===== src/rtl/ncl_ripple_adder.sv =====
// Clocked dual-rail NCL ripple adder with a four-phase completion handshake, resolving BPC bits per cycle.
// Optional macro NCL_CARRYIN_EN adds a dual-rail carry-in port (full-adder semantics).
module ncl_ripple_adder #(
    parameter int WIDTH = 8,
    parameter int BPC   = 1
) (
    input  logic                 clk,
    input  logic                 init_n,
`ifdef NCL_CARRYIN_EN
    input  logic [1:0]           cin,
`endif
    input  logic [2*WIDTH-1:0]   A,
    input  logic [2*WIDTH-1:0]   B,
    output logic [2*WIDTH-1:0]   sum,
    output logic [1:0]           carryout,
    input  logic                 sumCOMP,
    input  logic                 carryCOMP,
    output logic                 ACOMP,
    output logic                 BCOMP,
    output logic                 err
);

    localparam int IW = $clog2(WIDTH + BPC + 1);

    typedef enum logic [1:0] {
        WAIT_DATA = 2'd0,
        RIPPLE    = 2'd1,
        DRIVE     = 2'd2,
        HOLD_DATA = 2'd3
    } state_t;

    state_t               state_q, state_d;
    logic [WIDTH-1:0]     a_q, a_d, b_q, b_d, s_q, s_d;
    logic                 carry_q, carry_d;
    logic [IW-1:0]        idx_q, idx_d;
    logic [2*WIDTH-1:0]   sum_q, sum_d;
    logic [1:0]           cout_q, cout_d;
    logic                 acomp_q, acomp_d;
    logic                 err_q, err_d;
    logic                 scomp_prev_q, ccomp_prev_q;

    logic [WIDTH-1:0]     a_t_s, a_f_s, b_t_s, b_f_s;
    logic                 cin_data_s, cin_null_s, cin_ill_s, cin_bin_s;
    logic                 in_data_s, in_null_s, in_illegal_s;
    logic [WIDTH:0]       c_s;
    logic [WIDTH-1:0]     in_slice_s, slice_sum_s;
    logic [IW-1:0]        idx_end_s;
    logic [2*WIDTH-1:0]   enc_s;

`ifdef NCL_CARRYIN_EN
    assign cin_data_s = cin[1] ^ cin[0];
    assign cin_null_s = ~(cin[1] | cin[0]);
    assign cin_ill_s  = cin[1] & cin[0];
    assign cin_bin_s  = cin[1];
`else
    assign cin_data_s = 1'b1;
    assign cin_null_s = 1'b1;
    assign cin_ill_s  = 1'b0;
    assign cin_bin_s  = 1'b0;
`endif

    assign idx_end_s = idx_q + IW'(BPC);

    // Rail split, slice-masked carry chain and dual-rail encoding of the stored sum.
    for (genvar i = 0; i < WIDTH; i++) begin : g_bit
        assign a_t_s[i]       = A[2*i+1];
        assign a_f_s[i]       = A[2*i];
        assign b_t_s[i]       = B[2*i+1];
        assign b_f_s[i]       = B[2*i];
        assign in_slice_s[i]  = (idx_q <= IW'(i)) && (IW'(i) < idx_end_s);
        assign slice_sum_s[i] = in_slice_s[i] ? (a_q[i] ^ b_q[i] ^ c_s[i]) : s_q[i];
        assign c_s[i+1]       = in_slice_s[i] ? ((a_q[i] & b_q[i]) | (c_s[i] & (a_q[i] ^ b_q[i])))
                                              : c_s[i];
        assign enc_s[2*i+1]   = s_q[i];
        assign enc_s[2*i]     = ~s_q[i];
    end
    assign c_s[0] = carry_q;

    assign in_data_s    = (&(a_t_s ^ a_f_s)) & (&(b_t_s ^ b_f_s)) & cin_data_s;
    assign in_null_s    = ~(|A) & ~(|B) & cin_null_s;
    assign in_illegal_s = (|(a_t_s & a_f_s)) | (|(b_t_s & b_f_s)) | cin_ill_s;

    // Next-state, datapath and handshake logic.
    always_comb begin
        state_d = state_q;
        a_d     = a_q;
        b_d     = b_q;
        s_d     = s_q;
        carry_d = carry_q;
        idx_d   = idx_q;
        sum_d   = sum_q;
        cout_d  = cout_q;
        acomp_d = acomp_q;
        case (state_q)
            WAIT_DATA: begin
                if (in_data_s && !sumCOMP && !carryCOMP) begin
                    a_d     = a_t_s;
                    b_d     = b_t_s;
                    s_d     = '0;
                    carry_d = cin_bin_s;
                    idx_d   = '0;
                    state_d = RIPPLE;
                end else begin
                    state_d = WAIT_DATA;
                end
            end
            RIPPLE: begin
                s_d     = slice_sum_s;
                carry_d = c_s[WIDTH];
                idx_d   = idx_end_s;
                if (idx_end_s >= IW'(WIDTH)) begin
                    state_d = DRIVE;
                end else begin
                    state_d = RIPPLE;
                end
            end
            DRIVE: begin
                sum_d   = enc_s;
                cout_d  = carry_q ? 2'b10 : 2'b01;
                acomp_d = 1'b1;
                state_d = HOLD_DATA;
            end
            HOLD_DATA: begin
                if (in_null_s && sumCOMP && carryCOMP) begin
                    sum_d   = '0;
                    cout_d  = 2'b00;
                    acomp_d = 1'b0;
                    state_d = WAIT_DATA;
                end else begin
                    state_d = HOLD_DATA;
                end
            end
            default: begin
                state_d = WAIT_DATA;
            end
        endcase
    end

    // Sticky error: illegal pairs, operands dropping mid-computation, completion rising onto NULL outputs.
    always_comb begin
        err_d = err_q | in_illegal_s
              | (((state_q == RIPPLE) || (state_q == DRIVE)) && !in_data_s)
              | (((sumCOMP && !scomp_prev_q) || (carryCOMP && !ccomp_prev_q)) && (cout_q == 2'b00));
    end

    // State and output registers with synchronous active-low reset.
    always_ff @(posedge clk) begin
        if (!init_n) begin
            state_q      <= WAIT_DATA;
            a_q          <= '0;
            b_q          <= '0;
            s_q          <= '0;
            carry_q      <= 1'b0;
            idx_q        <= '0;
            sum_q        <= '0;
            cout_q       <= 2'b00;
            acomp_q      <= 1'b0;
            err_q        <= 1'b0;
            scomp_prev_q <= 1'b0;
            ccomp_prev_q <= 1'b0;
        end else begin
            state_q      <= state_d;
            a_q          <= a_d;
            b_q          <= b_d;
            s_q          <= s_d;
            carry_q      <= carry_d;
            idx_q        <= idx_d;
            sum_q        <= sum_d;
            cout_q       <= cout_d;
            acomp_q      <= acomp_d;
            err_q        <= err_d;
            scomp_prev_q <= sumCOMP;
            ccomp_prev_q <= carryCOMP;
        end
    end

    assign sum      = sum_q;
    assign carryout = cout_q;
    assign ACOMP    = acomp_q;
    assign BCOMP    = acomp_q;
    assign err      = err_q;

endmodule

===== config.mk =====
export PLATFORM = ihp-sg13g2
export DESIGN_NAME = ncl_ripple_adder
export DESIGN_NICKNAME = d
export VERILOG_FILES = /design/src/rtl/ncl_ripple_adder.sv
export SDC_FILE = /design/constraint.sdc
export NUM_CORES = 1
export LEC_CHECK = 0
export BUFFER_PORTS_ARGS = -buffer_cell sg13g2_buf_4
export CORE_ASPECT_RATIO = 0.75
export CORE_MARGIN = 17
export CORE_UTILIZATION = 46
export CTS_CLUSTER_SIZE = 8
export DETAILED_ROUTE_END_ITERATION = 8
export GPL_ROUTABILITY_DRIVEN = 0
export PLACE_DENSITY = 0.68
export SLEW_MARGIN = 20
export SYNTH_ARGS = -nofsm -noshare
export SYNTH_HDL_FRONTEND = slang
export SYNTH_SLANG_ARGS = --single-unit

===== constraint.sdc =====
create_clock -name clk -period 2.8 [get_ports clk]
set_input_delay 0.42 -clock clk [delete_from_list [all_inputs] [get_ports clk]]
set_output_delay 0.42 -clock clk [all_outputs]
set_load 0.02 [all_outputs]

# ---- Yosys cells after proc, flatten, opt, wreduce, memory -nomap -nowiden
# Cells that the tools add are included.
dict set report op_classes {
  add_sub_neg 1
  n_lt_le_gt_ge 17
  n_eq_ne 13
  mux 33
  bitwise_logic 60
  n_reduce_logical 44
}
# op count
set op_table {}
lappend op_table {{case mux 16 bit (2 select lines)} 1}
lappend op_table {{OR reduction 16 bit} 2}
lappend op_table {{AND reduction 3 bit} 8}
lappend op_table {{!= test 2 bit (second input constant)} 10}
lappend op_table {{two-way mux 1 bit} 19}
lappend op_table {{bitwise AND 1 bit} 18}
lappend op_table {{bitwise AND 8 bit} 2}
lappend op_table {{<= comparator 4 x 3 -> 1 bit (second input constant)} 4}
lappend op_table {{logical AND 1 bit} 16}
lappend op_table {{< comparator 3 x 4 -> 1 bit (first input constant)} 4}
lappend op_table {{two-way mux 16 bit} 1}
lappend op_table {{case mux 8 bit (2 select lines)} 1}
lappend op_table {{AND reduction 8 bit} 2}
lappend op_table {{OR reduction 8 bit} 2}
lappend op_table {{XOR 1 bit} 16}
lappend op_table {{XOR 8 bit} 2}
lappend op_table {{bitwise OR 1 bit} 12}
lappend op_table {{inverter 1 bit} 10}
lappend op_table {{<= comparator 4 x 1 -> 1 bit (second input constant)} 2}
lappend op_table {{<= comparator 4 x 2 -> 1 bit (second input constant)} 2}
lappend op_table {{< comparator 1 x 4 -> 1 bit (first input constant)} 2}
lappend op_table {{< comparator 2 x 4 -> 1 bit (first input constant)} 2}
lappend op_table {{two-way mux 2 bit} 4}
lappend op_table {{two-way mux 8 bit} 1}
lappend op_table {{14 further kinds} 25}
dict set report word_totals {
  reg_bits 53
  in_bits 36
  out_inout_bits 21
  elab_cells 187
}

# ---- Logic depth before layout (Yosys ltp)
# Gate-level depths: netlist of the first run.
dict set report depth {
  ltp_word 26
  ltp_mapped 9
}

# ---- Worst setup path after synthesis of the first run
# Ideal clock, no wire load.
dict set report synth_path {
  path_type {input -> register}
  startpoint {input A[7]}
  endpoint {register cout_q[1] (netlist: carryout[1])}
  arrival_ps 1430
  t_required_ps 2676
  path_slack_ps 1246
  cell_stages 9
  path_buffers 1
  cell_sequence {nor4_1 -> nand4_1 -> nor4_1 -> nor3_1 -> inv_1 -> nand2_1 -> buf_1 -> a22oi_1 -> nor2_1}
}
dict set report synth_via {
  elab_chain_cells 7
}
# item line
set synth_rtl {}
lappend synth_rtl {{start, declared} 12} ;# input logic [2*WIDTH-1:0] A,
lappend synth_rtl {{OR reduction 16 bit} 80} ;# assign in_null_s = ~(|A) & ~(|B) & cin_null_s;
lappend synth_rtl {{inverter 1 bit} 80}
lappend synth_rtl {{bitwise AND 1 bit} 80}
lappend synth_rtl {{logical AND 1 bit (2 in series)} 124} ;# if (in_null_s && sumCOMP && carryCOMP) begin
lappend synth_rtl {{!= test 2 bit (no line)} n/a}
lappend synth_rtl {{AND reduction 2 bit (no line)} n/a}
lappend synth_rtl {{end signal, assigned} 169} ;# cout_q <= cout_d;
lappend synth_rtl {{end, declared} 37} ;# logic [1:0] cout_q, cout_d;
# No other way between the ends.
# A chain may end at the register's enable or synchronous reset.

# ---- Worst setup path in the final report of the first run
dict set report layout_path {
  startpoint {register idx_q[0]}
  endpoint {register s_q[6]}
}
dict set report layout_via {
  elab_chain_cells 22
  word_cells_on_any_way 43
}
# item line
set layout_rtl {}
lappend layout_rtl {{start, declared} 35} ;# logic [IW-1:0] idx_q, idx_d;
lappend layout_rtl {{start signal, assigned} 167} ;# idx_q <= idx_d;
lappend layout_rtl {{adder 4 x 1 -> 4 bit} 62} ;# assign idx_end_s = idx_q + IW'(BPC);
lappend layout_rtl {{< comparator 1 x 4 -> 1 bit} 70} ;# assign in_slice_s[i] = (idx_q <= IW'(i)) && (IW'(i) < idx_end_s);
lappend layout_rtl {{logical AND 1 bit} 70}
lappend layout_rtl {{two-way mux 1 bit} 72} ;# assign c_s[i+1] = in_slice_s[i] ? ((a_q[i] & b_q[i]) | (c_s[i] & (a_q[i] ^ b_q[i])))
lappend layout_rtl {{bitwise AND 1 bit} 72}
lappend layout_rtl {{bitwise OR 1 bit} 72}
lappend layout_rtl {{two-way mux 1 bit} 72}
lappend layout_rtl {{bitwise AND 1 bit} 72}
lappend layout_rtl {{[... 6 more ...]} n/a}
lappend layout_rtl {{bitwise OR 1 bit} 72}
lappend layout_rtl {{two-way mux 1 bit} 72}
lappend layout_rtl {{bitwise AND 1 bit} 72}
lappend layout_rtl {{bitwise OR 1 bit} 72}
lappend layout_rtl {{two-way mux 1 bit} 72}
lappend layout_rtl {{XOR 1 bit} 71} ;# assign slice_sum_s[i] = in_slice_s[i] ? (a_q[i] ^ b_q[i] ^ c_s[i]) : s_q[i];
lappend layout_rtl {{two-way mux 1 bit} 71}
lappend layout_rtl {{case mux 8 bit (2 select lines)} 94} ;# case (state_q)
lappend layout_rtl {{end signal, assigned} 152} ;# s_q <= '0;
lappend layout_rtl {{end signal, assigned} 165} ;# s_q <= s_d;
lappend layout_rtl {{end, declared} 33} ;# logic [WIDTH-1:0] a_q, a_d, b_q, b_d, s_q, s_d;
# Several ways; a longest one is shown, not always the timed one. The select of a mux whose other input is x is not followed.

==> impl_metrics.json, run 1 <==
{
  "status": "completed",
  "ys_ff_latch": 53,
  "fin_crit_sh_pct": 64.69,
  "start_util_pct": 48.24,
  "fin_skew_ns": 0.008061,
  "pre_cts_ws_ns": 0.7721,
  "path_class": "flop to flop",
  "cts_buffers": 9,
  "setup.worst_path.end": "s_q[6]",
  "fin_setup_tns_ns": 0,
  "die_w_um": 160.5,
  "p_clk_share_pct": 20.8,
  "area_delta_synth_final_pct": 24.43,
  "cts.clk_slew.worst_paths_ns": 0.05,
  "setup_violations": 0,
  "grt-ovfl-total": 0,
  "antenna_left": 0,
  "cts_setup_buffers": 0,
  "drive_above_1_share_pct": 14.11,
  "finalCoreUtilization_pct": 60.03,
  "drt_iter0_drc": 189,
  "timing.critical_path.from": "idx_q[0]",
  "final_hold_viol_count": 0,
  "r2r_slack_ns": 0.99,
  "boundaryPins": 57,
  "rows": 24,
  "cts_resized": 0,
  "reg2reg_to": "s_q[6]",
  "cts_tree": "done",
  "syn_inst": 372,
  "vias": 2904,
  "p_comb_share_pct": 5.0,
  "drc": 0,
  "synth_cell_type_count": 31,
  "die_y_um": 128.9,
  "cp.arrival_ns": 1.92,
  "slew_headroom_pct": 85.13,
  "die-area_um2": 20700,
  "final_area_um2": 6875,
  "yosys_warnings": 1,
  "place_area_um2": 6728,
  "clkLatencyLatePin_ns": 0.24,
  "seq_area_frac_synth_pct": 47.00,
  "place_hpwl_um": 9554,
  "post-route-worst-setup-slack_ns": 0.9888,
  "grt_usage_pct": 7.868,
  "first_pass_iters": 4,
  "n_antenna_cell": 0,
  "end_kind": "flop",
  "routed_via_density": 5.855,
  "tightest_slew_ns": 0.3729,
  "syn_avg_cell_area_um2": 14.85,
  "drv_fanout": 0,
  "ir_worst_vdd_mv": 3.822,
  "hold_buffers": 0,
  "max_freq_ghz": 0.5521,
  "port_buffers": 56,
  "antenna_found_initial": 0,
  "synth_area_um2": 5525,
  "p_int_mw": 1.174,
  "p_leak_nw": 318.5,
  "grt_pass1_wl_um": 18460,
  "startpoint_type": "flop",
  "fin_nets": 531,
  "wire_per_inst_um": 23.74,
  "cts_num_sinks": 53,
  "final_max_slew_viol_count": 0,
  "grt_max_degree": 9,
  "wl_um": 11780,
  "reg2regPathDepth": 8,
  "hold_path_class": "flop to flop",
  "post-route-min-period_ns": 1.811,
  "timing.rr.start": "idx_q[0]",
  "crit_fanout": 8,
  "tapCellCount": 0,
  "p_per_area_nw_per_um2": 200.2,
  "root_buffer": "buf_4",
  "coreArea_um2": 11450,
  "rsz0062_at_grt": "no",
  "p_sw_mw": 0.2016,
  "clock_path_buffers": 2,
  "required_ns": 2.91,
  "htreeDepth": 3,
  "grt_pass1_vias": 2961,
  "seqPwrFrac_pct": 74.2,
  "timing.max_cap.violations": 0,
  "swShare_pct": 14.65
}
[cell type report]
cell class	instances	area, um^2
clock buffer	9	130.6
tie	53	384.7
inverter	21	114.3
timing repair buffer	78	972.5
sequential	53	2596
clock inverter	3	16.33
multi-input combinational	279	2660
fill	620	4578
[placed cells by master, fill, tap and decap left out, types with 3 or more instances in the layout]
cell	netlist	layout
a22oi_1	29	29
buf_1	17	22
and3_1	3	3
nand3_1	17	17
a21oi_1	34	34
dfrbpq_1	53	53
nand2b_1	4	4
nor2b_1	3	3
nor2_1	57	57
nor3_1	9	9
or2_1	3	3
buf_4	0	65
nand4_1	7	7
and4_1	4	4
o21ai_1	27	27
and2_1	6	6
tiehi	1	53
nand2_1	31	31
nor4_1	11	11
xnor2_1	13	13
a21o_1	5	5
xor2_1	4	4
inv_1	21	24
a221oi_1	3	3
[registers in the layout, indices dropped and copies added, names as in the netlist]
register      count
err               1
s_q               8
sum              16
scomp_prev_q      1
state_q           2
ccomp_prev_q      1
carryout          2
ACOMP             1
carry_q           1
a_q               8
b_q               8
idx_q             4
[worst min path at each step]
stage	from	endpoint	slack, ns	cells past startpoint
after floorplan	s_q[4]	s_q[4]	0.28	2
after global placement	sum[0]	sum[0]	0.30	2
after detailed placement	sum[0]	sum[0]	0.30	2
after CTS	sum[0]	sum[0]	0.31	2
after global routing	sumCOMP	scomp_prev_q	0.32	2
final	sum[4]	sum[4]	0.31	2
[through the flow]
step,total power [mW],hold WS (ns),instances
5_1_grt,1.418,0.3173,496
4_1_cts,1.383,0.3133,496
3_3_place_gp,1.102,0.3010,484
2_1_floorplan,1.060,0.2760,424
6_report,1.376,0.3131,496
3_5_place_dp,1.103,0.3003,484
[cells by family after synthesis]
family / share of synthesized area, %
mux: 0.3285
compound gates: 17.65
simple gates: 25.69
other cells: 0.1314
xor+xnor: 4.467
flops: 47.00
buf+inv: 4.730
[power groups by stage]
| stage | combinational, mW | clock [mW] | sequential (mW) |
|---|---|---|---|
| final | 0.0688 | 0.286 | 1.02 |
| after global routing | 0.0745 | 0.324 | 1.02 |
| after CTS | 0.0668 | 0.296 | 1.02 |
| after detailed placement | 0.0664 | 0 | 1.04 |
| after global placement | 0.0661 | 0 | 1.04 |
| after floorplan | 0.0234 | 0 | 1.04 |
[synth_stat cells (all sizes together)]
| master | number | area [um^2] |
|---|---|---|
| tiehi | 1 | 7.258 |
| and4 | 4 | 58.06 |
| a21o | 5 | 63.50 |
| buf | 18 | 147.0 |
| a22oi | 29 | 314.6 |
| nand2 | 31 | 225.0 |
| a221oi | 3 | 43.55 |
| xor2 | 4 | 58.06 |
| nand3b | 2 | 25.40 |
| and3 | 3 | 38.10 |
| nand2b | 4 | 36.29 |
| o21ai | 27 | 244.9 |
| nor2 | 58 | 424.6 |
| inv | 21 | 114.3 |
| xnor2 | 13 | 188.7 |
| nand4 | 7 | 76.20 |
| nor3 | 9 | 81.65 |
| nor4 | 12 | 141.5 |
| and2 | 6 | 54.43 |
| mux2 | 1 | 18.14 |
| or4 | 1 | 14.52 |
| nor2b | 4 | 39.92 |
| or2 | 5 | 48.99 |
| a21oi | 34 | 308.4 |
| dfrbpq | 53 | 2596 |
| nand3 | 17 | 154.2 |
[routing by layer]
layer | vias up | share of wire (%) | wire length, um | track usage [%]
Metal1 | 1540 | - | - | -
Metal2 | 1308 | 52 | 6086 | 19.18
Metal3 | 56 | 46 | 5447 | 13.11
Metal4 | 0 | 2.1 | 242 | 0
Metal5 | - | 0 | 0 | 0
[critical path, cell delays in order (launching register included)]
cell and delay, ns:
dfrbpq_1 0.26, nor4_2 0.23, a21o_1 0.20, and3_1 0.16
o21ai_1 0.11, a22oi_1 0.33, xnor2_1 0.18, nand3_1 0.12
a21oi_1 0.09
No activity file was read; power rests on OpenSTA's default activity.
==> run 2, diff against run 1 <==
==> constraint.sdc (replaced) <==
create_clock -name clk -period 1.7 [get_ports clk]
set_input_delay 0.255 -clock clk [delete_from_list [all_inputs] [get_ports clk]]
set_output_delay 0.255 -clock clk [all_outputs]
set_load 0.02 [all_outputs]
==> run 2 against run 1 <==
Utilization increased by 1.5 points; largest cell class unchanged; critical path type unchanged; clock skew decreased by 0.0018 ns; cell area increased by 2.5%; via count increased by 3.7%.
==> impl_metrics.json, run 2 (synthesis gave the netlist of run 1 again) <==
{
  "setup_violations": 0,
  "antenna_found_initial": 0,
  "clkLatencyLatePin_ns": 0.24,
  "tightest_slew_ns": 0.3570,
  "max_freq_ghz": 0.6276,
  "crit_fanout": 6,
  "area_delta_synth_final_pct": 27.52,
  "coreArea_um2": 11450,
  "cts_buffers": 9,
  "p_comb_share_pct": 5.0,
  "finalCoreUtilization_pct": 61.52,
  "layout_commonest_cell": "buf_4",
  "cts_tree": "done",
  "final_hold_viol_count": 0,
  "swShare_pct": 14.98,
  "htreeDepth": 3,
  "fin_nets": 548,
  "cts_num_sinks": 53,
  "die_w_um": 160.5,
  "hold_buffers": 0,
  "final_cell_mix": "buf_4, nor2_1, tiehi",
  "port_buffers": 56,
  "antenna_left": 0,
  "largest_register_ffs": 16,
  "fin_crit_sh_pct": 93.72,
  "vias": 3010,
  "drive_above_1_share_pct": 15.59,
  "required_ns": 1.80,
  "grt_usage_pct": 8.218,
  "slew_headroom_pct": 85.76,
  "grt-ovfl-total": 0,
  "ir_worst_vdd_mv": 5.710,
  "p_per_area_nw_per_um2": 322.9,
  "cp.arrival_ns": 1.69,
  "n_antenna_cell": 0,
  "final_max_slew_viol_count": 0,
  "clock_path_buffers": 2,
  "boundaryPins": 57,
  "tapCellCount": 0,
  "drt_iter0_drc": 177,
  "place_area_um2": 6842,
  "hp-start": "sumCOMP",
  "end_kind": "flop",
  "timing.critical_path.from": "idx_q[1]",
  "rsz0062_at_grt": "yes",
  "timing.max_cap.violations": 0,
  "path_class": "flop to flop",
  "post-route-min-period_ns": 1.593,
  "wire_per_inst_um": 23.86,
  "first_pass_iters": 4,
  "seqPwrFrac_pct": 73.9,
  "drv_fanout": 0,
  "cts.clk_slew.worst_paths_ns": 0.05,
  "root_buffer": "buf_4",
  "p_total_mw": 2.275,
  "fin_skew_ns": 0.006299,
  "timing.rr.start": "idx_q[1]",
  "p_int_mw": 1.934,
  "die_y_um": 128.9,
  "status": "completed",
  "startpoint_type": "flop",
  "start_util_pct": 48.24,
  "rows": 24,
  "die-area_um2": 20700,
  "place_hpwl_um": 9954,
  "p_leak_nw": 303.0,
  "grt_max_degree": 9,
  "p_sw_mw": 0.3407,
  "final_area_um2": 7045,
  "routed_via_density": 5.867,
  "p_clk_share_pct": 21.1,
  "hold_path_class": "primary input to flop",
  "grt_pass1_wl_um": 19410,
  "drc": 0,
  "grt_pass1_vias": 3090,
  "wl_um": 12240,
  "hold_slack_ns": 0.1836
}
==> run 2: final timing paths <==
kind                            cells after the start  slack [ns]      endpoint
worst max-delay path                               10        0.11       carry_q
worst min-delay path                                2        0.18  scomp_prev_q
worst max register to register                     10        0.11       carry_q
worst min register to register                      2        0.32        sum[8]
==> run 2: power by group through the flow <==
stage / registers (mW) / clock network [mW] / logic, mW
2_1_floorplan: 1.71 / 0 / 0.0386
3_3_place_gp: 1.71 / 0 / 0.108
3_5_place_dp: 1.71 / 0 / 0.109
4_1_cts: 1.68 / 0.500 / 0.110
5_1_grt: 1.68 / 0.544 / 0.124
6_report: 1.68 / 0.480 / 0.113
==> run 2: area by class of cell <==
class,count,area [um^2]
clock buffer,9,130.6
inverter,21,114.3
fill,642,4407
tie,53,384.7
multi-input combinational,279,2678
timing repair buffer,95,1119
sequential,53,2602
clock inverter,3,16.33
==> run 2: layer usage <==
layer | share of wire (%) | wire [um] | global-route usage, %
Metal2 | 52 | 6398 | 20.38
Metal4 | 2.3 | 287 | 0
Metal5 | 0 | 0 | 0
Metal3 | 45 | 5555 | 13.45
==> run 2: metrics by stage <==
stage	setup TNS (ns)	cells	setup slack (ns)
final	0	513	0.1067
after global routing	-0.01099	513	-0.01099
after CTS	0	509	0.06735
after detailed placement	0	497	0.05700
after global placement	0	497	0.08013
after floorplan	0	424	0.2665
==> run 2: what timing repair did <==
item,in CTS,in global routing
setup endpoints to repair,0,2
setup buffers,0,4
gates resized for setup,0,7
==> run 2: worst max-delay path, stage by stage (launching register included) <==
cell	delay, ns
dfrbpq_1	0.22
buf_1	0.12
nor2_1	0.13
and4_1	0.22
nor3_1	0.07
o21ai_1	0.07
a22oi_1	0.14
buf_8	0.11
a221oi_1	0.18
nor2_1	0.06
a221oi_1	0.12
==> run 3, diff against run 2 <==
--- a/config.mk
+++ b/config.mk
@@ -7,7 +7,7 @@
 export LEC_CHECK = 0
 export BUFFER_PORTS_ARGS = -buffer_cell sg13g2_buf_4
 export CORE_ASPECT_RATIO = 0.75
-export CORE_MARGIN = 17
+export CORE_MARGIN = 25
 export CORE_UTILIZATION = 46
 export CTS_CLUSTER_SIZE = 8
 export DETAILED_ROUTE_END_ITERATION = 8
==> run 3 against run 2 <==
Final cell count is 0.19% higher; die area is 24% higher; sequential share of layout area hardly changed; critical path type unchanged; largest cell class unchanged.
==> impl_metrics.json, run 3 (synthesis gave the netlist of run 1 again) <==
{
  "reg2reg_to": "carry_q",
  "path_common_cell": "a221oi_1",
  "htreeDepth": 3,
  "antenna_found_initial": 0,
  "drc": 0,
  "p_leak_nw": 302.6,
  "cts_num_sinks": 53,
  "drt_iter0_drc": 174,
  "boundaryPins": 57,
  "wl_um": 12740,
  "die_y_um": 144.9,
  "tightest_slew_ns": 0.3217,
  "ir_worst_vdd_mv": 9.748,
  "clkLatencyLatePin_ns": 0.24,
  "largest_register_ffs": 16,
  "timing.max_cap.violations": 0,
  "path_class": "flop to flop",
  "grt_usage_pct": 6.812,
  "hold_end": "ccomp_prev_q",
  "drv_fanout": 0,
  "max_freq_ghz": 0.6309,
  "grt_max_degree": 9,
  "startpoint_type": "flop",
  "n_antenna_cell": 0,
  "final_max_slew_viol_count": 0,
  "area_delta_synth_final_pct": 27.49,
  "cp_slowest_cell": "dfrbpq_1",
  "start_util_pct": 48.43,
  "crit_fanout": 8,
  "place_hpwl_um": 10350,
  "hp-start": "carryCOMP",
  "routed_via_density": 5.844,
  "die-area_um2": 25580,
  "status": "completed",
  "rows": 24,
  "hold_depth": 2,
  "drive_above_1_share_pct": 14.79,
  "cts_tree": "done",
  "hold_path_class": "primary input to flop",
  "slew_headroom_pct": 87.17,
  "final_cell_mix": "buf_4, nor2_1, tiehi",
  "final_hold_viol_count": 0,
  "pre_cts_ws_ns": -0.02588,
  "fin_crit_sh_pct": 93.24,
  "cp.arrival_ns": 1.69,
  "timing.rr.start": "idx_q[3]",
  "tapCellCount": 0,
  "first_pass_iters": 4,
  "layout_commonest_cell": "buf_4",
  "slowest_delay_ns": 0.31,
  "fin_skew_ns": 0.007806,
  "r2r_slack_ns": 0.11,
  "cts_buffers": 9,
  "clock_path_buffers": 2,
  "rsz0062_at_grt": "no",
  "post-route-min-period_ns": 1.585,
  "fin_nets": 549,
  "grt-ovfl-total": 0,
  "setup_violations": 0,
  "reg2regPathDepth": 10,
  "port_buffers": 56,
  "grt_pass1_vias": 2996,
  "cts.clk_slew.worst_paths_ns": 0.05,
  "antenna_left": 0,
  "vias": 3004,
  "coreArea_um2": 11410,
  "finalCoreUtilization_pct": 61.74,
  "die_w_um": 176.5,
  "wire_per_inst_um": 24.78,
  "grt_pass1_wl_um": 20170,
  "p_per_area_nw_per_um2": 322.9,
  "post-route-worst-setup-slack_ns": 0.1149,
  "required_ns": 1.80,
  "path_cells": "nor2_2 > buf_1 > nand3_1 > nand4_1 > o21ai_1 > a22oi_1 > buf_4 > a221oi_1 > nor2_1 > a221oi_1",
  "end_kind": "flop",
  "root_buffer": "buf_4"
}
run 3: routing by layer:
| layer | vias to the layer above | wire, um | GRT usage, % |
|---|---|---|---|
| Metal2 | 1349 | 6819 | 16.89 |
| Metal1 | 1585 | - | - |
| Metal5 | - | 4 | 0 |
| Metal4 | 3 | 304 | 0 |
| Metal3 | 67 | 5606 | 10.96 |
run 3: final cells by class:
class / instances / area, um^2
Inverter: 21 / 114.3
Clock inverter: 3 / 16.33
Fill cell: 635 / 4365
Tie cell: 53 / 384.7
Sequential cell: 53 / 2598
Timing Repair Buffer: 96 / 1129
Multi-Input combinational cell: 279 / 2671
Clock buffer: 9 / 130.6
run 3: critical path: cells and delay by family (launching register included):
| kind | cells | cell delay, ns |
|---|---|---|
| simple gates | 4 | 0.38 |
| buf+inv | 2 | 0.22 |
| compound gates | 4 | 0.55 |
| flops | 1 | 0.31 |
run 3: power breakdown:
group / switching (mW) / internal (mW)
Combinational: 0.0624 / 0.0530
Clock: 0.276 / 0.201
Sequential: 0.000731 / 1.68
Total: 0.339 / 1.93
run 3: timing repair:
item	CTS	global route
pin swaps	1	6
gates resized for setup	0	3
hold buffers	0	0
setup buffers	2	8
endpoints found under the setup margin	2	3
run 3: worst max-delay path by stage:
stage | start | slack [ns] | endpoint | cells past startpoint
after floorplan | idx_q[0] | 0.27 | carry_q | 8
after global placement | idx_q[0] | -0.02 | carry_q | 8
after detailed placement | idx_q[0] | -0.03 | carry_q | 8
after CTS | idx_q[0] | 0.02 | carry_q | 9
after global routing | idx_q[0] | 0.001 | carry_q | 9
final | idx_q[3] | 0.11 | carry_q | 10
run 3: through the flow:
step	power (mW)	instance area [um^2]	cells	setup TNS [ns]	hold WS, ns
floorplan	1.746	5902	424	0	0.2760
global placement	1.816	6804	492	-0.01698	0.2955
detailed placement	1.819	6804	492	-0.02588	0.3026
CTS	2.288	6973	506	0	0.1711
global route	2.347	7044	514	0	0.1583
finish	2.274	7044	514	0	0.1847
